`src/rtl/f2i_arbiter_if.sv`:
```
// ---------------------------------------------------------------------------
// f2i_arbiter_if
// Bundles the request, shared-converter and response signals of the
// f2i_arbiter.
//   slave  : the arbiter side (takes requests and converter result,
//            drives grants, converter operand and the response).
//   master : the environment side (requesters, converter, consumer).
// Signals:
//   i_req_valid    per-requester request valid
//   i_req_float    packed operands, requester n at [32n+31:32n]
//   o_req_ready    one-hot grant/accept
//   o_conv_float   operand presented to the shared f2i converter
//   i_conv_integer result from the shared f2i converter
//   o_rsp_valid / i_rsp_ready   response handshake
//   o_rsp_integer  corrected unsigned magnitude
//   o_rsp_id       originating requester index
//   o_rsp_sign     operand sign bit
//   o_rsp_ovf      operand magnitude >= 65536.0
//   o_busy         an operation is in flight
// ---------------------------------------------------------------------------
interface f2i_arbiter_if #(
    parameter int NUM_REQ = 4,
    parameter int ID_W    = 2
) ();
    logic [NUM_REQ-1:0]    i_req_valid;
    logic [32*NUM_REQ-1:0] i_req_float;
    logic [NUM_REQ-1:0]    o_req_ready;
    logic [31:0]           o_conv_float;
    logic [15:0]           i_conv_integer;
    logic                  o_rsp_valid;
    logic                  i_rsp_ready;
    logic [15:0]           o_rsp_integer;
    logic [ID_W-1:0]       o_rsp_id;
    logic                  o_rsp_sign;
    logic                  o_rsp_ovf;
    logic                  o_busy;

    modport slave (
        input  i_req_valid, i_req_float, i_conv_integer, i_rsp_ready,
        output o_req_ready, o_conv_float, o_rsp_valid, o_rsp_integer,
               o_rsp_id, o_rsp_sign, o_rsp_ovf, o_busy
    );

    modport master (
        output i_req_valid, i_req_float, i_conv_integer, i_rsp_ready,
        input  o_req_ready, o_conv_float, o_rsp_valid, o_rsp_integer,
               o_rsp_id, o_rsp_sign, o_rsp_ovf, o_busy
    );
endinterface

```
`src/rtl/f2i_arbiter.sv`:
```
// ---------------------------------------------------------------------------
// f2i_arbiter
// Round-robin arbiter/sequencer sharing one combinational f2i converter
// between NUM_REQ requesters. An accepted operand is registered and driven to
// the converter for one cycle (CONV); the converter result is then captured,
// range-corrected by exponent and returned with the requester ID (RESP).
// Ports:
//   i_clk    clock, rising edge
//   i_rst_n  asynchronous active-low reset
//   bus      f2i_arbiter_if.slave (requests, converter link, response)
// ---------------------------------------------------------------------------
module f2i_arbiter #(
    parameter int NUM_REQ = 4,
    parameter int ID_W    = 2
) (
    input  logic          i_clk,
    input  logic          i_rst_n,
    f2i_arbiter_if.slave  bus
);

    typedef enum logic [1:0] {
        IDLE = 2'd0,
        CONV = 2'd1,
        RESP = 2'd2
    } state_t;

    state_t          state_q, state_d;
    logic [ID_W-1:0] last_q;          // last granted index, also in-flight ID
    logic [31:0]     op_q;            // operand register feeding the converter
    logic [15:0]     rsp_int_q;
    logic [ID_W-1:0] rsp_id_q;
    logic            rsp_sign_q;
    logic            rsp_ovf_q;

    logic [31:0]        req_float_w [NUM_REQ];
    logic               window;
    logic               grant_any;
    logic [NUM_REQ-1:0] grant_oh;
    logic [ID_W-1:0]    grant_idx;
    logic [31:0]        grant_float;
    logic [7:0]         exp_w;
    logic [15:0]        res_int;
    logic               res_ovf;

    // Unpack the flat operand bus into one word per requester.
    generate
        for (genvar gi = 0; gi < NUM_REQ; gi++) begin : g_unpack
            assign req_float_w[gi] = bus.i_req_float[32*gi +: 32];
        end
    endgenerate

    // Grants are possible when idle, or when the pending response is being
    // consumed this cycle. Reset forces every grant low immediately.
    assign window = i_rst_n &&
                    ((state_q == IDLE) || ((state_q == RESP) && bus.i_rsp_ready));

    // Round-robin: first pass covers indices above the last grant, second
    // pass wraps around to indices at or below it.
    always_comb begin
        grant_any   = 1'b0;
        grant_oh    = '0;
        grant_idx   = '0;
        grant_float = '0;
        if (window) begin
            for (int i = 0; i < NUM_REQ; i++) begin
                if (!grant_any && (i > int'(last_q)) && bus.i_req_valid[i]) begin
                    grant_any   = 1'b1;
                    grant_oh[i] = 1'b1;
                    grant_idx   = ID_W'(i);
                    grant_float = req_float_w[i];
                end
            end
            for (int i = 0; i < NUM_REQ; i++) begin
                if (!grant_any && (i <= int'(last_q)) && bus.i_req_valid[i]) begin
                    grant_any   = 1'b1;
                    grant_oh[i] = 1'b1;
                    grant_idx   = ID_W'(i);
                    grant_float = req_float_w[i];
                end
            end
        end
    end

    // Range correction: below 1.0 the result is 0, from 2^16 upward (and
    // Inf/NaN) it saturates and flags overflow; otherwise trust the converter.
    assign exp_w = op_q[30:23];
    always_comb begin
        res_int = bus.i_conv_integer;
        res_ovf = 1'b0;
        if (exp_w < 8'd127) begin
            res_int = 16'h0000;
        end else if (exp_w >= 8'd143) begin
            res_int = 16'hFFFF;
            res_ovf = 1'b1;
        end
    end

    always_comb begin
        state_d = state_q;
        case (state_q)
            IDLE: if (grant_any) state_d = CONV;
            CONV: state_d = RESP;
            RESP: if (bus.i_rsp_ready) state_d = grant_any ? CONV : IDLE;
            default: state_d = IDLE;
        endcase
    end

    always_ff @(posedge i_clk or negedge i_rst_n) begin
        if (!i_rst_n) begin
            state_q    <= IDLE;
            last_q     <= ID_W'(NUM_REQ - 1);
            op_q       <= '0;
            rsp_int_q  <= '0;
            rsp_id_q   <= '0;
            rsp_sign_q <= 1'b0;
            rsp_ovf_q  <= 1'b0;
        end else begin
            state_q <= state_d;
            if (grant_any) begin
                op_q   <= grant_float;
                last_q <= grant_idx;
            end
            if (state_q == CONV) begin
                rsp_int_q  <= res_int;
                rsp_ovf_q  <= res_ovf;
                rsp_sign_q <= op_q[31];
                rsp_id_q   <= last_q;
            end
        end
    end

    assign bus.o_req_ready   = grant_oh;
    assign bus.o_conv_float  = op_q;
    assign bus.o_rsp_valid   = (state_q == RESP);
    assign bus.o_rsp_integer = rsp_int_q;
    assign bus.o_rsp_id      = rsp_id_q;
    assign bus.o_rsp_sign    = rsp_sign_q;
    assign bus.o_rsp_ovf     = rsp_ovf_q;
    assign bus.o_busy        = (state_q != IDLE);

endmodule

```
`src/flat_wrapper.sv`:
```
// flat-port wrapper written by rule: the top's interface ports become plain ports
module f2i_arbiter_flat 
#(
    parameter int NUM_REQ = 4,
    parameter int ID_W    = 2
)
  (i_clk, i_rst_n, bus_i_req_valid, bus_i_req_float, bus_i_conv_integer, bus_i_rsp_ready, bus_o_req_ready, bus_o_conv_float, bus_o_rsp_valid, bus_o_rsp_integer, bus_o_rsp_id, bus_o_rsp_sign, bus_o_rsp_ovf, bus_o_busy);
  f2i_arbiter_if #(.NUM_REQ(NUM_REQ), .ID_W(ID_W)) bus_i ();
  input  logic i_clk;
  input  logic i_rst_n;
  input wire logic [$bits(bus_i.i_req_valid)-1:0] bus_i_req_valid;
  input wire logic [$bits(bus_i.i_req_float)-1:0] bus_i_req_float;
  input wire logic [$bits(bus_i.i_conv_integer)-1:0] bus_i_conv_integer;
  input wire logic [$bits(bus_i.i_rsp_ready)-1:0] bus_i_rsp_ready;
  output wire logic [$bits(bus_i.o_req_ready)-1:0] bus_o_req_ready;
  output wire logic [$bits(bus_i.o_conv_float)-1:0] bus_o_conv_float;
  output wire logic [$bits(bus_i.o_rsp_valid)-1:0] bus_o_rsp_valid;
  output wire logic [$bits(bus_i.o_rsp_integer)-1:0] bus_o_rsp_integer;
  output wire logic [$bits(bus_i.o_rsp_id)-1:0] bus_o_rsp_id;
  output wire logic [$bits(bus_i.o_rsp_sign)-1:0] bus_o_rsp_sign;
  output wire logic [$bits(bus_i.o_rsp_ovf)-1:0] bus_o_rsp_ovf;
  output wire logic [$bits(bus_i.o_busy)-1:0] bus_o_busy;
  assign bus_i.i_req_valid = bus_i_req_valid;
  assign bus_i.i_req_float = bus_i_req_float;
  assign bus_i.i_conv_integer = bus_i_conv_integer;
  assign bus_i.i_rsp_ready = bus_i_rsp_ready;
  assign bus_o_req_ready = bus_i.o_req_ready;
  assign bus_o_conv_float = bus_i.o_conv_float;
  assign bus_o_rsp_valid = bus_i.o_rsp_valid;
  assign bus_o_rsp_integer = bus_i.o_rsp_integer;
  assign bus_o_rsp_id = bus_i.o_rsp_id;
  assign bus_o_rsp_sign = bus_i.o_rsp_sign;
  assign bus_o_rsp_ovf = bus_i.o_rsp_ovf;
  assign bus_o_busy = bus_i.o_busy;
  f2i_arbiter #(.NUM_REQ(NUM_REQ), .ID_W(ID_W)) u_core (.i_clk(i_clk), .i_rst_n(i_rst_n), .bus(bus_i));
endmodule
```
`config.mk`:
```
export PLATFORM = ihp-sg13g2
export DESIGN_NAME = f2i_arbiter_flat
export DESIGN_NICKNAME = d
export VERILOG_FILES = /design/src/rtl/f2i_arbiter_if.sv /design/src/rtl/f2i_arbiter.sv /design/src/flat_wrapper.sv
export SDC_FILE = /design/constraint.sdc
export NUM_CORES = 1
export LEC_CHECK = 0
export BUFFER_PORTS_ARGS = -buffer_cell sg13g2_buf_2
export CORE_MARGIN = 20
export CORE_UTILIZATION = 25
export CTS_BUF_LIST = sg13g2_buf_4 sg13g2_buf_8
export CTS_CLUSTER_DIAMETER = 50
export DETAILED_ROUTE_END_ITERATION = 12
export GPL_ROUTABILITY_DRIVEN = 0
export MAX_ROUTING_LAYER = Metal4
export PLACE_DENSITY = 0.57
export SYNTH_ARGS = -nofsm -noshare
export SYNTH_HDL_FRONTEND = slang
export SYNTH_SLANG_ARGS = --single-unit
```
`constraint.sdc`:
```
create_clock -name i_clk -period 1.65 [get_ports i_clk]
set_clock_uncertainty 0.2 [all_clocks]
set_input_delay 0 -clock i_clk [delete_from_list [all_inputs] [get_ports i_clk]]
set_output_delay 0 -clock i_clk [all_outputs]
set_load 0.02 [all_outputs]
```
`ihp-sg13g2_excerpts/config.mk`:
```
# Excerpt of ihp-sg13g2/config.mk
# A value set with ?= is a default, which the design's own settings replace.
export DONT_USE_CELLS += \
sg13g2_lgcp_1 \
sg13g2_sighold \
sg13g2_slgcp_1 \
sg13g2_dfrbp_2
export CORE_MARGIN ?= 17.5
export PLACE_DENSITY ?= 0.65
export MIN_ROUTING_LAYER    ?= Metal2
export MAX_ROUTING_LAYER    ?= Metal5
```
`ihp-sg13g2_excerpts/tech.lef`:
```
# Excerpt of ihp-sg13g2/lef/sg13g2_tech.lef
LAYER Metal1
  TYPE ROUTING ;
  DIRECTION HORIZONTAL ;
  PITCH 0.42 ;
  WIDTH 0.16 ;
END Metal1
LAYER Metal2
  TYPE ROUTING ;
  DIRECTION VERTICAL ;
  PITCH 0.48 ;
  WIDTH 0.20 ;
END Metal2
LAYER Metal3
  TYPE ROUTING ;
  DIRECTION HORIZONTAL ;
  PITCH 0.42 ;
  WIDTH 0.20 ;
END Metal3
LAYER Metal4
  TYPE ROUTING ;
  DIRECTION VERTICAL ;
  PITCH 0.48 ;
  WIDTH 0.20 ;
END Metal4
LAYER Metal5
  TYPE ROUTING ;
  DIRECTION HORIZONTAL ;
  PITCH 0.42 ;
  WIDTH 0.20 ;
END Metal5
# Excerpt of ihp-sg13g2/lef/sg13g2_stdcell.lef
SITE CoreSite
  CLASS CORE ;
  SIZE 0.48 BY 3.78 ;
END CoreSite
```
`ihp-sg13g2_excerpts/setRC.tcl`:
```
# Excerpt of ihp-sg13g2/setRC.tcl
# kohm/um and pF/um, for estimates until the routed wires are extracted.
set_layer_rc -layer Metal2 -resistance 2.53519E-03 -capacitance 1.69121E-04
set_layer_rc -layer Metal3 -resistance 1.54329E-03 -capacitance 1.82832E-04
set_layer_rc -layer Metal4 -resistance 6.31424E-04 -capacitance 1.66454E-04
set_layer_rc -layer Metal5 -resistance 6.84051E-04 -capacitance 8.57431E-05
set_wire_rc -signal -resistance 2.07259E-03 -capacitance 1.73072E-04
set_wire_rc -clock -resistance 2.48603E-03 -capacitance 1.44812E-04
```
`ihp-sg13g2_excerpts/cells.lib`:
```
/* Parts of the Liberty data used for synthesis and timing (excerpt, values as in the source). It
   holds, for a selection of cell families, the type with the most instances after synthesis of run
   1. Some cells of the worst setup path after layout of run 1 are included. Delay tables are given
   for some arcs of that path. Where several tables fit an arc's edges, the slowest sets its delay;
   tables that set no delay on this path are left out. Other cells, attributes and tables are
   omitted. */
/* ihp-sg13g2/lib/sg13g2_stdcell_typ_1p20V_25C.lib */
library (sg13g2_stdcell_typ_1p20V_25C) {
  delay_model : table_lookup;
  capacitive_load_unit (1,pf);
  leakage_power_unit : "1pW";
  time_unit : "1ns";
  voltage_unit : "1V";
  nom_temperature : 25;
  nom_voltage : 1.2;
  operating_conditions (sg13g2_stdcell_typ_1p20V_25C) {
    process : 1;
    temperature : 25;
    voltage : 1.2;
  }
  lu_table_template (TIMING_DELAY_7x7ds1) {
    variable_1 : input_net_transition;
    variable_2 : total_output_net_capacitance;
  }
  cell (sg13g2_a22oi_1) {
    area : 10.8486;
    cell_leakage_power : 138.865;
    pin (Y) {
      direction : "output";
      function : "!((A1*A2)+(B1*B2))";
      timing () {
        related_pin : "B2";
        timing_sense : negative_unate;
        timing_type : combinational;
        when : "(A1 * !A2)";
        cell_fall (TIMING_DELAY_7x7ds1) {
          index_1 ("0.0186, 0.0966, 0.174, 0.3294, 0.6408, 1.263, 2.5074");
          index_2 ("0.001, 0.0234, 0.039, 0.0648, 0.108, 0.18, 0.3");
          values ( \
            "0.0346027, 0.128508, 0.192537, 0.297978, 0.474808, 0.768829, 1.25867", \
            "0.0598503, 0.170419, 0.23514, 0.340913, 0.517417, 0.811947, 1.30177", \
            "0.0741788, 0.206527, 0.275347, 0.382694, 0.559502, 0.853616, 1.34394", \
            "0.0935818, 0.263053, 0.343488, 0.461037, 0.642365, 0.936887, 1.42612", \
            "0.1207, 0.346919, 0.449692, 0.590871, 0.795374, 1.10384, 1.59528", \
            "0.156251, 0.466003, 0.601299, 0.786018, 1.0386, 1.39681, 1.92503", \
            "0.202641, 0.623543, 0.812434, 1.06019, 1.39482, 1.84742, 2.47895" \
          );
        }
      }
    }
    pin (A1) {
      direction : "input";
      capacitance : 0.00310361;
    }
    pin (A2) {
      direction : "input";
      capacitance : 0.00309569;
    }
    pin (B1) {
      direction : "input";
      capacitance : 0.00303787;
    }
    pin (B2) {
      direction : "input";
      capacitance : 0.00301539;
    }
  }
  cell (sg13g2_buf_1) {
    area : 7.2576;
    pin (X) {
      direction : "output";
      function : "A";
      timing () {
        related_pin : "A";
        timing_sense : positive_unate;
        timing_type : combinational;
        cell_fall (TIMING_DELAY_7x7ds1) {
          index_1 ("0.0186, 0.0966, 0.174, 0.3294, 0.6408, 1.263, 2.5074");
          index_2 ("0.001, 0.0234, 0.039, 0.0648, 0.108, 0.18, 0.3");
          values ( \
            "0.0526983, 0.107891, 0.142774, 0.200168, 0.296146, 0.455843, 0.722237", \
            "0.0854813, 0.142136, 0.177085, 0.234525, 0.330515, 0.491617, 0.756459", \
            "0.105421, 0.163464, 0.198522, 0.256115, 0.352066, 0.511884, 0.778005", \
            "0.132725, 0.194589, 0.229552, 0.287209, 0.383192, 0.54323, 0.809102", \
            "0.16867, 0.237272, 0.27227, 0.32979, 0.425438, 0.585066, 0.851331", \
            "0.212305, 0.292907, 0.329177, 0.387075, 0.482603, 0.641712, 0.908017", \
            "0.262584, 0.362418, 0.402889, 0.463657, 0.559591, 0.719389, 0.985341" \
          );
        }
      }
    }
    pin (A) {
      direction : "input";
      capacitance : 0.00226339;
    }
  }
  cell (sg13g2_dfrbpq_1) {
    area : 48.9888;
    cell_leakage_power : 510.516;
    pin (Q) {
      direction : "output";
      function : "IQ";
    }
    pin (CLK) {
      direction : "input";
      capacitance : 0.00276968;
    }
    pin (D) {
      direction : "input";
      capacitance : 0.00141962;
    }
    pin (RESET_B) {
      direction : "input";
      capacitance : 0.00508666;
    }
    ff (IQ,IQN) {
      clear : "RESET_B'";
      clocked_on : "CLK";
      next_state : "D";
    }
  }
  cell (sg13g2_inv_1) {
    area : 5.4432;
    cell_leakage_power : 63.0032;
    pin (Y) {
      direction : "output";
      function : "!(A)";
    }
    pin (A) {
      direction : "input";
      capacitance : 0.00286745;
    }
  }
  cell (sg13g2_o21ai_1) {
    area : 9.072;
    cell_leakage_power : 126.64;
    pin (Y) {
      direction : "output";
      function : "!((A1+A2)*B1)";
      timing () {
        related_pin : "A1";
        timing_sense : negative_unate;
        timing_type : combinational;
        cell_rise (TIMING_DELAY_7x7ds1) {
          index_1 ("0.0186, 0.0966, 0.174, 0.3294, 0.6408, 1.263, 2.5074");
          index_2 ("0.001, 0.0234, 0.039, 0.0648, 0.108, 0.18, 0.3");
          values ( \
            "0.0668415, 0.223627, 0.330984, 0.508018, 0.804765, 1.29807, 2.12143", \
            "0.0953483, 0.256032, 0.363672, 0.540956, 0.837477, 1.33134, 2.15476", \
            "0.113884, 0.283765, 0.391799, 0.569293, 0.86581, 1.36012, 2.18272", \
            "0.14018, 0.334521, 0.447091, 0.626565, 0.923634, 1.41808, 2.24234", \
            "0.177062, 0.419033, 0.545726, 0.737104, 1.04045, 1.5361, 2.35958", \
            "0.230108, 0.545586, 0.69841, 0.92049, 1.25197, 1.76604, 2.59242", \
            "0.311662, 0.729801, 0.929623, 1.20332, 1.59581, 2.17108, 3.04503" \
          );
        }
      }
    }
    pin (A1) {
      direction : "input";
      capacitance : 0.00337155;
    }
    pin (A2) {
      direction : "input";
      capacitance : 0.0033406;
    }
    pin (B1) {
      direction : "input";
      capacitance : 0.00320963;
    }
  }
}
```
# After elaboration in Yosys (flattened, before gate mapping)
# Cells that the tools add are included.
[word_totals]
reg_bits = 56
word_cells = 88
[op_classes]
magnitude_cmp = 8
n_eq_ne = 4
muxes = 45
n_reduce_logical = 24
[op_table]
columns = ["cell", "n"]
rows = [
  ["32-bit 2-to-1 mux", 8],
  ["16-bit 2-to-1 mux", 2],
  ["1-bit 2-to-1 mux", 24],
  ["2-bit 2-to-1 mux", 9],
  ["1-bit logical AND", 14],
  ["8-bit >= comparator, second input constant", 1],
  ["8-bit by 7-bit less-than comparator with 1-bit output, second input constant", 1],
  ["1-bit zero test", 6],
  ["2-bit one-hot mux with 3 select lines", 1],
  ["2-bit > comparator, first input constant", 2],
  ["2-bit less-or-equal comparator, first input constant", 2],
  ["4-bit 2-to-1 mux", 1],
  ["2-bit by 1-bit == test with 1-bit output, second input constant", 1],
  ["2-bit == test, second input constant", 1],
  ["1-bit by 2-bit > comparator with 1-bit output, first input constant", 1],
  ["1-bit by 2-bit less-or-equal comparator with 1-bit output, first input constant", 1],
  ["2-bit zero test", 1],
  ["2-bit by 1-bit inequality test with 1-bit output, second input constant", 1],
  ["2-bit inequality test, second input constant", 1],
  ["2-bit AND reduction", 1],
  ["2-bit nonzero test", 1],
  ["1-bit logical OR", 1],
]

# Longest topological paths before layout
# Gate-level depths: netlist of run 1.
[logic_depth]
word_depth = 37
mapped_depth = 8

# Worst setup path after synthesis of run 1
# OpenSTA, ideal clock, no wires.
[synth_timing]
kind = "register to register"
start = "register u_core.last_q[1]"
end = "register u_core.op_q[0], in the netlist u_core.bus.o_conv_float[0]"
setup_ns = 0.130
arrival_time_ns = 0.891
t_required_ns = 1.320
setup_slack_ns = 0.429
path_stages_with_launch = 7
cell_sequence = "dfrbpq_1 buf_8 nor2b_1 o21ai_1 a21oi_1 a22oi_1 a22oi_1"
[synth_via]
elab_chain_cells = 33
[synth_rtl]
columns = ["element", "line_no", "source"]
rows = [
  ["start, declared", "f2i_arbiter.sv:28", "logic [ID_W-1:0] last_q;"],
  ["start signal, assigned", "f2i_arbiter.sv:111", "last_q <= ID_W'(NUM_REQ - 1);"],
  ["start signal, assigned", "f2i_arbiter.sv:121", "last_q <= grant_idx;"],
  ["1-bit by 2-bit > comparator with 1-bit output", "f2i_arbiter.sv:66", "if (!grant_any && (i > int'(last_q)) && bus.i_req_valid[i]) begin"],
  ["1-bit logical AND", "f2i_arbiter.sv:66", ""],
  ["1-bit 2-to-1 mux", "f2i_arbiter.sv:66", ""],
  ["1-bit 2-to-1 mux", "f2i_arbiter.sv:64", "if (window) begin"],
  ["1-bit zero test", "f2i_arbiter.sv:66", ""],
  ["1-bit logical AND (2 in a row)", "f2i_arbiter.sv:66", ""],
  ["1-bit 2-to-1 mux", "f2i_arbiter.sv:66", ""],
  ["1-bit 2-to-1 mux", "f2i_arbiter.sv:64", ""],
  ["[14 not listed]", "--", ""],
  ["1-bit zero test", "f2i_arbiter.sv:74", "if (!grant_any && (i <= int'(last_q)) && bus.i_req_valid[i]) begin"],
  ["1-bit logical AND (2 in a row)", "f2i_arbiter.sv:74", ""],
  ["1-bit 2-to-1 mux", "f2i_arbiter.sv:74", ""],
  ["1-bit 2-to-1 mux", "f2i_arbiter.sv:64", ""],
  ["1-bit zero test", "f2i_arbiter.sv:74", ""],
  ["1-bit logical AND (2 in a row)", "f2i_arbiter.sv:74", ""],
  ["32-bit 2-to-1 mux or 1-bit 2-to-1 mux (tied branches)", "f2i_arbiter.sv:74", ""],
  ["32-bit 2-to-1 mux or 1-bit 2-to-1 mux (tied branches)", "f2i_arbiter.sv:64", ""],
  ["end signal, assigned", "f2i_arbiter.sv:120", "op_q <= grant_float;"],
  ["end, declared", "f2i_arbiter.sv:29", "logic [31:0] op_q;"],
]
# Parallel ways exist; a longest one is shown, timed or not. The select of a mux whose other input is x is not followed.
# A chain may end at the register's enable or synchronous reset.

# Worst setup path in the final report of run 1
[layout_timing]
start = "register u_core.last_q[1]"
end = "register u_core.op_q[23], in the netlist u_core.bus.o_conv_float[23]"
# The elaborated chain is that of the path after synthesis.

# Use of the excerpt's cells after synthesis of run 1
[synth_cells_by_type]
columns = ["cell_type", "n", "area_um2"]
rows = [
  ["a22oi_1", 64, 694.3],
  ["dfrbpq_1", 56, 2743.4],
  ["inv_1", 37, 201.4],
  ["o21ai_1", 26, 235.9],
  ["buf_1", 4, 29.0],
  ["other types (20)", 125, 1562.2],
  ["all cells", 312, 5466.2],
]

# Worst setup path after layout of run 1, arc by arc
# Extracted parasitics: loads include the wires, and delays are computed at the effective capacitance, not at the whole load.
[layout_path_start]
kind = "register to register"
launch_clk_at_ns = 0.1788
[layout_path_arcs]
columns = ["cell_type", "pins", "edge_in_out", "wire_delay_in_ns", "input_slew_ns", "load_pF", "cell_delay_ns"]
rows = [
  ["dfrbpq_1", "CLK->Q", "rise->fall", 0.0000, 0.0360, 0.0248, 0.2204],
  ["buf_1", "A->X", "fall->fall", 0.0003, 0.0817, 0.0238, 0.1364],
  ["o21ai_1", "A1->Y", "fall->rise", 0.0002, 0.0803, 0.0070, 0.1323],
  ["a21oi_2", "A2->Y", "rise->fall", 0.0001, 0.1050, 0.0192, 0.1137],
  ["buf_1", "A->X", "fall->fall", 0.0002, 0.0966, 0.0125, 0.1144],
  ["buf_1", "A->X", "fall->fall", 0.0002, 0.0485, 0.0346, 0.1458],
  ["a221oi_1", "A2->Y", "fall->rise", 0.0003, 0.1124, 0.0076, 0.2119],
  ["a22oi_1", "B2->Y", "rise->fall", 0.0001, 0.1598, 0.0079, 0.1109],
]
[layout_capture]
arrival_time_ns = 1.3659
t_required_ns = 1.4907
setup_slack_ns = 0.1248

==> results of run 1 <==
-- Yosys cell counts, types with 2 or more instances --
cell type,instances
a22oi_1,64
dfrbpq_1,56
inv_1,37
a221oi_1,32
o21ai_1,26
nand2_1,21
nor2_1,21
buf_8,15
nor2b_1,8
a21oi_2,4
buf_1,4
buf_2,3
buf_4,3
nand2b_1,3
a21o_1,2
nand3_1,2
nor3_1,2
nor3_2,2
-- layout make-up --
type                    count  area, um^2
multi-input cells         193        2025
inverters                  37       201.4
clock buffers               9       212.3
repair buffers            412        4736
flip-flops and latches     56        2743
fillers                  1197       11250
-- worst paths after layout --
check / slack (ns) / end / cells past startpoint
worst max-delay path: 0.12 / u_core.bus.o_conv_float[23] / 7
worst max register to register: 0.12 / u_core.bus.o_conv_float[23] / 7
min in group asynchronous: 0.20 / u_core.bus.o_rsp_integer[9] / 2
worst min-delay path: 0.02 / u_core.bus.o_conv_float[26] / 5
max in group asynchronous: 0.22 / u_core.bus.o_conv_float[3] / 5
worst min register to register: 0.08 / u_core.bus.o_rsp_integer[8] / 2
-- power groups by stage --
stage / sequential [W] / combinational (W) / clock, W
after floorplan: 0.00315 / 0.000943 / 0
after global placement: 0.00286 / 0.00200 / 0
after detailed placement: 0.00287 / 0.00200 / 0
after CTS: 0.00286 / 0.00217 / 0.000755
after global routing: 0.00292 / 0.00244 / 0.000796
final: 0.00287 / 0.00226 / 0.000731
-- worst min-delay path, stage by stage --
cell and delay [ns]:
buf_2 0.08, inv_1 0.06, a21oi_2 0.07, a22oi_1 0.10
a22oi_1 0.06
-- cell families (layout without fill, tap and decap cells) --
| group | Yosys count | after routing |
|---|---|---|
| AOI/OAI and AO/OA | 129 | 129 |
| muxes | 1 | 1 |
| and+or+nand+nor | 63 | 63 |
| DFF | 56 | 56 |
| buffers and inverters | 63 | 458 |
-- stage by stage --
step                setup WS [ns]  utilization (%)  total power [W]
floorplan                  0.4291                -         0.004089
global placement           0.2588            34.44         0.004856
detailed placement         0.2072            34.44         0.004878
CTS                       0.09055            44.16         0.005787
global route              0.03550            46.85         0.006156
finish                     0.1248            46.85         0.005856
-- timing repair --
item	CTS	global route
endpoints found under the hold margin	53	32
hold buffers	113	33
setup endpoints to repair	0	1
setup buffers	0	2
-- per-layer routing --
layer   vias up  wire (um)
Metal5        -          0
Metal1     1997          -
Metal2     1967      11870
Metal3      236       9214
Metal4        0       1527
-- flip-flops by register name, indices dropped and copies added (netlist names) --
name	cells
u_core.bus.o_conv_float	32
u_core.bus.o_rsp_integer	16
u_core.bus.o_rsp_id	2
u_core.last_q	2
u_core.state_q	2
u_core.bus.o_rsp_ovf	1
u_core.bus.o_rsp_sign	1
==> impl_metrics.env, run 1 <==
export IMPL_clkSinkCount=56
export IMPL_synthCells=312
export IMPL_die_x_um=187.9
export IMPL_routed_via_density=5.941
export IMPL_synth_compound_area_share_pct=27.21
export IMPL_grt_start_max_net_pins=9
export IMPL_grt_pass1_wl_mm=30.06
export IMPL_synth_top_cell_area_share_pct=50.19
export IMPL_p_per_area_nw_per_um2=590.5
export IMPL_worstSetupStartpoint="u_core.last_q[1]"
export IMPL_p_leak_nw=806.5
export IMPL_die_h_um=187.9
export IMPL_rows=38
export IMPL_busiest_layer="Metal2"
export IMPL_rsz0062_at_grt="false"
export IMPL_first_pass_iters=4
export IMPL_area_growth_pct=81.35
export IMPL_cp_required_ns=1.49
export IMPL_synth_comb_area_leader="compound AO/OA/AOI/OAI gates"
export IMPL_grtUsageTotal_pct=10.61
export IMPL_grt_pass1_vias=4017
export IMPL_use_metal2_pct=19.60
export IMPL_ctsHtreeMaxLevel=3
export IMPL_netSwitchingPower_w=0.001830
export IMPL_synth_xor_area_share_pct=0
export IMPL_synth_top_area_cell="dfrbpq_1"
export IMPL_critPathMaxStageDelay_ns=0.22
export IMPL_ys_ff_latch=56
export IMPL_p_clk_share_pct=12.5
export IMPL_status="complete, no violations"
export IMPL_crit_slowest_cell="dfrbpq_1"
export IMPL_final_cell_area_um2=9918
export IMPL_synthSimpleGateAreaFrac_pct=9.460
export IMPL_layoutNonFillerInstCount=707
export IMPL_numCtsBuffers=9
export IMPL_critPathLaunchType="flop"
export IMPL_wire_per_inst_um=31.98
export IMPL_fin_tns_setup_ns=0
export IMPL_drc=0
export IMPL_period_share_pct=92.44
export IMPL_synth_fp_nets=463
export IMPL_yosysSeqAreaShare_pct=50.19
export IMPL_grt_overflow=0
export IMPL_drv_fanout=0
export IMPL_cts_resized=0
export IMPL_p_seq_share_pct=48.9
export IMPL_critical_path_top_delay_family="compound AO/OA/AOI/OAI gates"
export IMPL_fmax_ghz=0.6556
export IMPL_tap_cells=0
export IMPL_ant_nets=0
export IMPL_synth_area_leaders="dfrbpq_1, a22oi_1, a221oi_1"
export IMPL_synth_cell_type_count=25
export IMPL_cts_root_buf="buf_8"
export IMPL_setup_viol=0
export IMPL_initial_core_util_pct=25.84
export IMPL_crit_chain="buf_1, o21ai_1, a21oi_2, buf_1, buf_1, a221oi_1, a22oi_1"
export IMPL_worstPathMaxFanout=8
export IMPL_placed_area_um2=7290
export IMPL_io_buffers=208
export IMPL_grt_util_metal4_pct=0.3017
export IMPL_synth_area_mux_share_pct=0.3319
export IMPL_drive_above_1_share_pct=32.67
export IMPL_final_common_cell="buf_2"
export IMPL_relSlewSlack_pct=90.37
export IMPL_place_inst=550
export IMPL_first_iter_violations=439
export IMPL_slew_viol_final=0
export IMPL_maxCapViolCount=0
export IMPL_min_period_ns=1.525
export IMPL_dp_hpwl_mm=15.27
export IMPL_finalWirelength_mm=22.61
export IMPL_min_delay_start="bus_i_req_valid[1]"
export IMPL_hold_path_class="input pin to flop"
export IMPL_whs_ns=0.02393
export IMPL_power_internal_w=0.004025
export IMPL_synthFlopType="dfrbpq_1"
export IMPL_layout_common_cells="buf_2, dlygate4sd3_1, a22oi_1"
export IMPL_p_comb_share_pct=38.6
export IMPL_clockBufferDepth=2
export IMPL_hold_violations=0
export IMPL_nets=860
export IMPL_use_metal3_pct=11.64
export IMPL_cts_tree="done"
export IMPL_yosys_warnings=1
export IMPL_cp_num_buf_inv=3
export IMPL_ir_worst_vdd_uv=5824
export IMPL_crit_type="flop to flop"
export IMPL_die_area_um2=35310
export IMPL_clk_latency_ns=0.18
export IMPL_worst_slew_pin_transition_ns=0.2414
export IMPL_vias=4200
export IMPL_avgSynthCellArea_um2=17.53
export IMPL_cp_end_kind="flop"
export IMPL_core_um2=21170
export IMPL_path_common_cell="buf_1"
export IMPL_antenna_found_initial=0
export IMPL_netlist_area_um2=5469
export IMPL_r2r_start="u_core.last_q[1]"
export IMPL_cp_arrival_ns=1.37
export IMPL_diodes=0
export IMPL_swShare_pct=31.26
export IMPL_path_clk_slew_ns=0.04
export IMPL_ioPinCount=209
Note: power is estimated with default switching activity, not from simulation.
==> inputs of run 2 (changes only) <==
--- a/config.mk
+++ b/config.mk
@@ -14,6 +14,7 @@
 export GPL_ROUTABILITY_DRIVEN = 0
 export MAX_ROUTING_LAYER = Metal4
 export PLACE_DENSITY = 0.57
+export SETUP_SLACK_MARGIN = 0.2
 export SYNTH_ARGS = -nofsm -noshare
 export SYNTH_HDL_FRONTEND = slang
 export SYNTH_SLANG_ARGS = --single-unit
==> run 2 against run 1 <==
Hold slack improved by 0.0029 ns. Flip-flop and latch count did not move. Total power rose by 0.55%.
==> impl_metrics.env, run 2 (synthesis results as in run 1) <==
export IMPL_fmax_ghz=0.7022
export IMPL_worst_slew_pin_transition_ns=0.2406
export IMPL_area_growth_pct=82.28
export IMPL_drive_above_1_share_pct=35.08
export IMPL_die_x_um=187.9
export IMPL_antenna_found_initial=0
export IMPL_cts_tree="done"
export IMPL_p_per_area_nw_per_um2=590.7
export IMPL_p_leak_nw=803.2
export IMPL_ir_worst_vdd_uv=5174
export IMPL_vias=4156
export IMPL_place_inst=550
export IMPL_grt_start_max_net_pins=9
export IMPL_worstPathMaxFanout=8
export IMPL_ioPinCount=209
export IMPL_critPathLaunchType="flop"
export IMPL_relSlewSlack_pct=90.40
export IMPL_min_period_ns=1.424
export IMPL_rsz0062_at_grt="true"
export IMPL_die_area_um2=35310
export IMPL_dp_hpwl_mm=15.27
export IMPL_fin_tns_setup_ns=0
export IMPL_drc=0
export IMPL_grtUsageTotal_pct=10.66
export IMPL_rows=38
export IMPL_setup_viol=0
export IMPL_r2r_cells=8
export IMPL_io_buffers=208
export IMPL_grt_pass1_wl_mm=30.12
export IMPL_hold_depth=5
export IMPL_placed_area_um2=7290
export IMPL_slew_viol_final=0
export IMPL_finalWirelength_mm=22.44
export IMPL_final_cell_area_um2=9968
export IMPL_drv_fanout=0
export IMPL_die_h_um=187.9
export IMPL_clkSinkCount=56
export IMPL_cp_required_ns=1.49
export IMPL_period_share_pct=86.31
export IMPL_largest_reg_flops=32
export IMPL_cp_end_kind="flop"
export IMPL_ctsHtreeMaxLevel=3
export IMPL_tap_cells=0
export IMPL_numCtsBuffers=9
export IMPL_diodes=0
export IMPL_grt_overflow=0
export IMPL_status="complete, no violations"
export IMPL_clk_latency_ns=0.18
export IMPL_core_um2=21170
export IMPL_clockBufferDepth=2
export IMPL_hold_violations=0
export IMPL_first_iter_violations=370
export IMPL_crit_type="flop to flop"
export IMPL_hold_path_class="input pin to flop"
export IMPL_first_pass_iters=5
export IMPL_routed_via_density=5.878
export IMPL_layoutNonFillerInstCount=707
export IMPL_final_common_cell="buf_2"
export IMPL_grt_pass1_vias=4032
export IMPL_cts_root_buf="buf_8"
export IMPL_wire_per_inst_um=31.74
export IMPL_cp_arrival_ns=1.26
export IMPL_layout_common_cells="buf_2, dlygate4sd3_1, a22oi_1"
export IMPL_nets=860
export IMPL_ant_nets=0
export IMPL_n_fill_cell=1199
export IMPL_path_clk_slew_ns=0.04
export IMPL_initial_core_util_pct=25.84
export IMPL_maxCapViolCount=0
run 2: final timing paths:
kind / startpoint / to / slack [ns]
worst min-delay path: bus_i_req_valid[1] / u_core.bus.o_conv_float[26] / 0.03
worst min register to register: u_core.bus.o_rsp_sign / u_core.bus.o_rsp_sign / 0.08
worst max register to register: u_core.last_q[1] / u_core.bus.o_conv_float[23] / 0.23
min in group asynchronous: i_rst_n / u_core.bus.o_rsp_ovf / 0.05
worst max-delay path: u_core.last_q[1] / u_core.bus.o_conv_float[23] / 0.23
max in group asynchronous: i_rst_n / u_core.bus.o_conv_float[8] / 0.37
run 2: area by class of cell:
class	count	area, um^2	area share, %
inverters	37	201.4	2.020
flip-flops and latches	56	2747	27.56
clock buffers	9	212.3	2.130
repair buffers	412	4772	47.87
multi-input cells	193	2036	20.42
run 2: per-stage QoR:
| stage | utilization (%) | worst slack [ns] | hold slack, ns | total power [W] |
|---|---|---|---|---|
| 5_1_grt | 47.09 | 0.1354 | 0.05456 | 0.006193 |
| 2_1_floorplan | - | 0.4291 | -0.1030 | 0.004089 |
| 4_1_cts | 44.32 | 0.2078 | -0.1634 | 0.005807 |
| 3_5_place_dp | 34.44 | 0.2072 | 0.009488 | 0.004878 |
| 6_report | 47.09 | 0.2260 | 0.02685 | 0.005888 |
| 3_3_place_gp | 34.44 | 0.2588 | 0.004248 | 0.004856 |
run 2: layer usage:
metal | vias up | GRT usage [%] | routed length (um)
Metal1 | 1995 | - | -
Metal2 | 1928 | 19.66 | 11820
Metal3 | 233 | 11.67 | 9139
Metal4 | 0 | 0.3394 | 1475
Metal5 | - | - | 0
run 2: worst max-delay path: stages, from the launching register on:
cell      delay [ns]
dfrbpq_2        0.21
buf_2           0.11
a21oi_2         0.06
nor2b_1         0.05
nor3_2          0.13
buf_8           0.11
buf_1           0.16
a221oi_1        0.13
a22oi_1         0.12
run 2: power breakdown:
part / internal, W / switching [W] / total, W
logic: 0.00101 / 0.00127 / 0.00228
clock network: 0.000402 / 0.000331 / 0.000734
registers: 0.00264 / 0.000235 / 0.00287
run 2: repair_timing:
item	4_1_cts	5_1_grt
gates resized for setup	3	17
hold endpoints to repair	53	32
hold buffers	113	33
setup buffers	2	0
setup endpoints to repair	7	41
pin swaps	0	4
==> inputs of run 3 (changes only) <==
--- a/config.mk
+++ b/config.mk
@@ -6,6 +6,7 @@
 export NUM_CORES = 1
 export LEC_CHECK = 0
 export BUFFER_PORTS_ARGS = -buffer_cell sg13g2_buf_2
+export CORE_ASPECT_RATIO = 0.5
 export CORE_MARGIN = 20
 export CORE_UTILIZATION = 25
 export CTS_BUF_LIST = sg13g2_buf_4 sg13g2_buf_8
==> constraint.sdc (replaced) <==
create_clock -name i_clk -period 1.65 [get_ports i_clk]
set_clock_uncertainty 0.2 [all_clocks]
set_input_delay 0.33 -clock i_clk [delete_from_list [all_inputs] [get_ports i_clk]]
set_output_delay 0.33 -clock i_clk [all_outputs]
set_load 0.02 [all_outputs]
==> run 3 against run 2 <==
Global-route usage fell by 1.7 points. Design area fell by 22%. First-iteration DRC count fell by 54%. Clock power fell by 2%. Die area rose by 2.0%. Critical path type is now input pin to output port. Critical path depth fell by 2. Wire length fell by 20%. Via count fell by 21%. Register-to-register slack improved by 0.05 ns. Largest power group unchanged.
==> impl_metrics.env, run 3 (synthesis results as in run 1) <==
export IMPL_drive_above_1_share_pct=45.87
export IMPL_r2r_end="u_core.bus.o_conv_float[9]"
export IMPL_core_um2=20520
export IMPL_crit_type="input pin to output port"
export IMPL_relSlewSlack_pct=90.57
export IMPL_grt_start_max_net_pins=9
export IMPL_cp_end_kind="output port"
export IMPL_vias=3274
export IMPL_nets=722
export IMPL_ant_nets=0
export IMPL_place_inst=549
export IMPL_min_period_ns=1.461
export IMPL_antenna_found_initial=0
export IMPL_layoutNonFillerInstCount=569
export IMPL_netSwitchingPower_w=0.001754
export IMPL_power_internal_w=0.003924
export IMPL_setup_ws_ns=0.1891
export IMPL_worst_slew_pin_transition_ns=0.2364
export IMPL_drc=0
export IMPL_initial_core_util_pct=26.65
export IMPL_ir_worst_vdd_uv=9126
export IMPL_swShare_pct=30.88
export IMPL_p_clk_share_pct=12.7
export IMPL_rsz0062_at_grt="true"
export IMPL_routed_via_density=5.754
export IMPL_tap_cells=0
export IMPL_crit_end="bus_o_req_ready[1]"
export IMPL_whs_ns=0.08352
export IMPL_drv_fanout=0
export IMPL_clockBufferDepth=2
export IMPL_reg2reg_slack_ns=0.28
export IMPL_grt_overflow=0
export IMPL_wire_per_inst_um=31.58
export IMPL_first_iter_violations=169
export IMPL_p_comb_share_pct=37.0
export IMPL_p_leak_nw=840.8
export IMPL_numCtsBuffers=9
export IMPL_cp_required_ns=1.12
export IMPL_diodes=0
export IMPL_worstSetupStartpoint="bus_i_req_valid[3]"
export IMPL_clkSinkCount=56
export IMPL_ioPinCount=209
export IMPL_fmax_ghz=0.6845
export IMPL_grtUsageTotal_pct=9.004
export IMPL_r2r_cells=9
export IMPL_die_x_um=249.2
export IMPL_placed_area_um2=7319
export IMPL_pre_cts_ws_ns=0.02722
export IMPL_io_buffers=208
export IMPL_maxCapViolCount=0
export IMPL_worstPathMaxFanout=6
export IMPL_dp_hpwl_mm=15.31
export IMPL_final_common_cell="buf_2"
export IMPL_largest_reg_flops=32
export IMPL_path_clk_slew_ns=0.03
export IMPL_p_per_area_nw_per_um2=730.1
export IMPL_ctsHtreeMaxLevel=3
export IMPL_grt_pass1_wl_mm=26.21
export IMPL_setup_viol=0
export IMPL_die_h_um=144.6
export IMPL_critPathLaunchType="input pin"
export IMPL_first_pass_iters=4
export IMPL_cts_root_buf="buf_8"
export IMPL_fin_tns_setup_ns=0
export IMPL_grt_pass1_vias=3514
export IMPL_cts_tree="done"
export IMPL_p_seq_share_pct=50.3
export IMPL_n_fill_cell=1349
export IMPL_final_cell_area_um2=7778
export IMPL_r2r_start="u_core.last_q[1]"
export IMPL_clk_latency_ns=0.17
export IMPL_hold_violations=0
export IMPL_finalWirelength_mm=17.97
export IMPL_status="complete, no violations"
export IMPL_rows=26
export IMPL_layout_common_cells="buf_2, a22oi_1, dfrbpq_1"
export IMPL_period_share_pct=88.54
export IMPL_hold_path_class="flop to flop"
export IMPL_slew_viol_final=0
export IMPL_cp_arrival_ns=0.93
export IMPL_die_area_um2=36020
export IMPL_area_growth_pct=42.24
## run 3: how the worst min path moves through the flow
stage                           startpoint                           to  slack, ns  cells past startpoint
3_5_place_dp   u_core.bus.o_rsp_integer[2]  u_core.bus.o_rsp_integer[2]       0.08                      2
4_1_cts        u_core.bus.o_rsp_integer[2]  u_core.bus.o_rsp_integer[2]       0.09                      2
5_1_grt             u_core.bus.o_rsp_id[0]       u_core.bus.o_rsp_id[0]       0.10                      2
3_3_place_gp   u_core.bus.o_rsp_integer[5]  u_core.bus.o_rsp_integer[5]       0.07                      2
6_report            u_core.bus.o_rsp_id[1]       u_core.bus.o_rsp_id[1]       0.08                      2
2_1_floorplan  u_core.bus.o_rsp_integer[0]  u_core.bus.o_rsp_integer[0]       0.12                      2
## run 3: repair_timing
item	4_1_cts	5_1_grt
hold buffers	0	0
setup endpoints to repair	24	28
pin swaps	2	7
setup buffers	6	5
resized for setup	9	22
## run 3: per-layer routing
layer	routed length [um]	track usage (%)	part of all wire [%]	vias to the layer above
Metal1	-	-	-	1718
Metal2	11520	18.84	64	1489
Metal3	6145	8.354	34	67
Metal4	302	0	1.7	0
Metal5	0	-	0	-
## run 3: layout make-up
type / instances / area, um^2 / share of cell area [%]
Inverter: 37 / 203.2 / 2.613
Timing Repair Buffer: 274 / 2569 / 33.03
Sequential cell: 56 / 2747 / 35.32
Multi-Input combinational cell: 193 / 2047 / 26.31
Clock buffer: 9 / 212.3 / 2.729
## run 3: power groups by stage
stage / Clock (W) / Sequential, W / Combinational, W
CTS: 0.000743 / 0.00287 / 0.00207
finish: 0.000721 / 0.00286 / 0.00210
global placement: 0 / 0.00287 / 0.00202
detailed placement: 0 / 0.00288 / 0.00203
global route: 0.000788 / 0.00291 / 0.00230
floorplan: 0 / 0.00315 / 0.000949
## run 3: per-stage QoR
stage	utilization, %	power [W]
final	37.90	0.005679
after detailed placement	35.67	0.004904
after floorplan	-	0.004094
after global routing	37.90	0.005994
after CTS	37.13	0.005682
after global placement	35.67	0.004893
## run 3: worst max-delay path, cell delays in order
cell     delay [ns]
buf_2          0.09
nor2_1         0.08
o21ai_1        0.10
a21oi_2        0.11
nor2b_2        0.14
buf_8          0.09
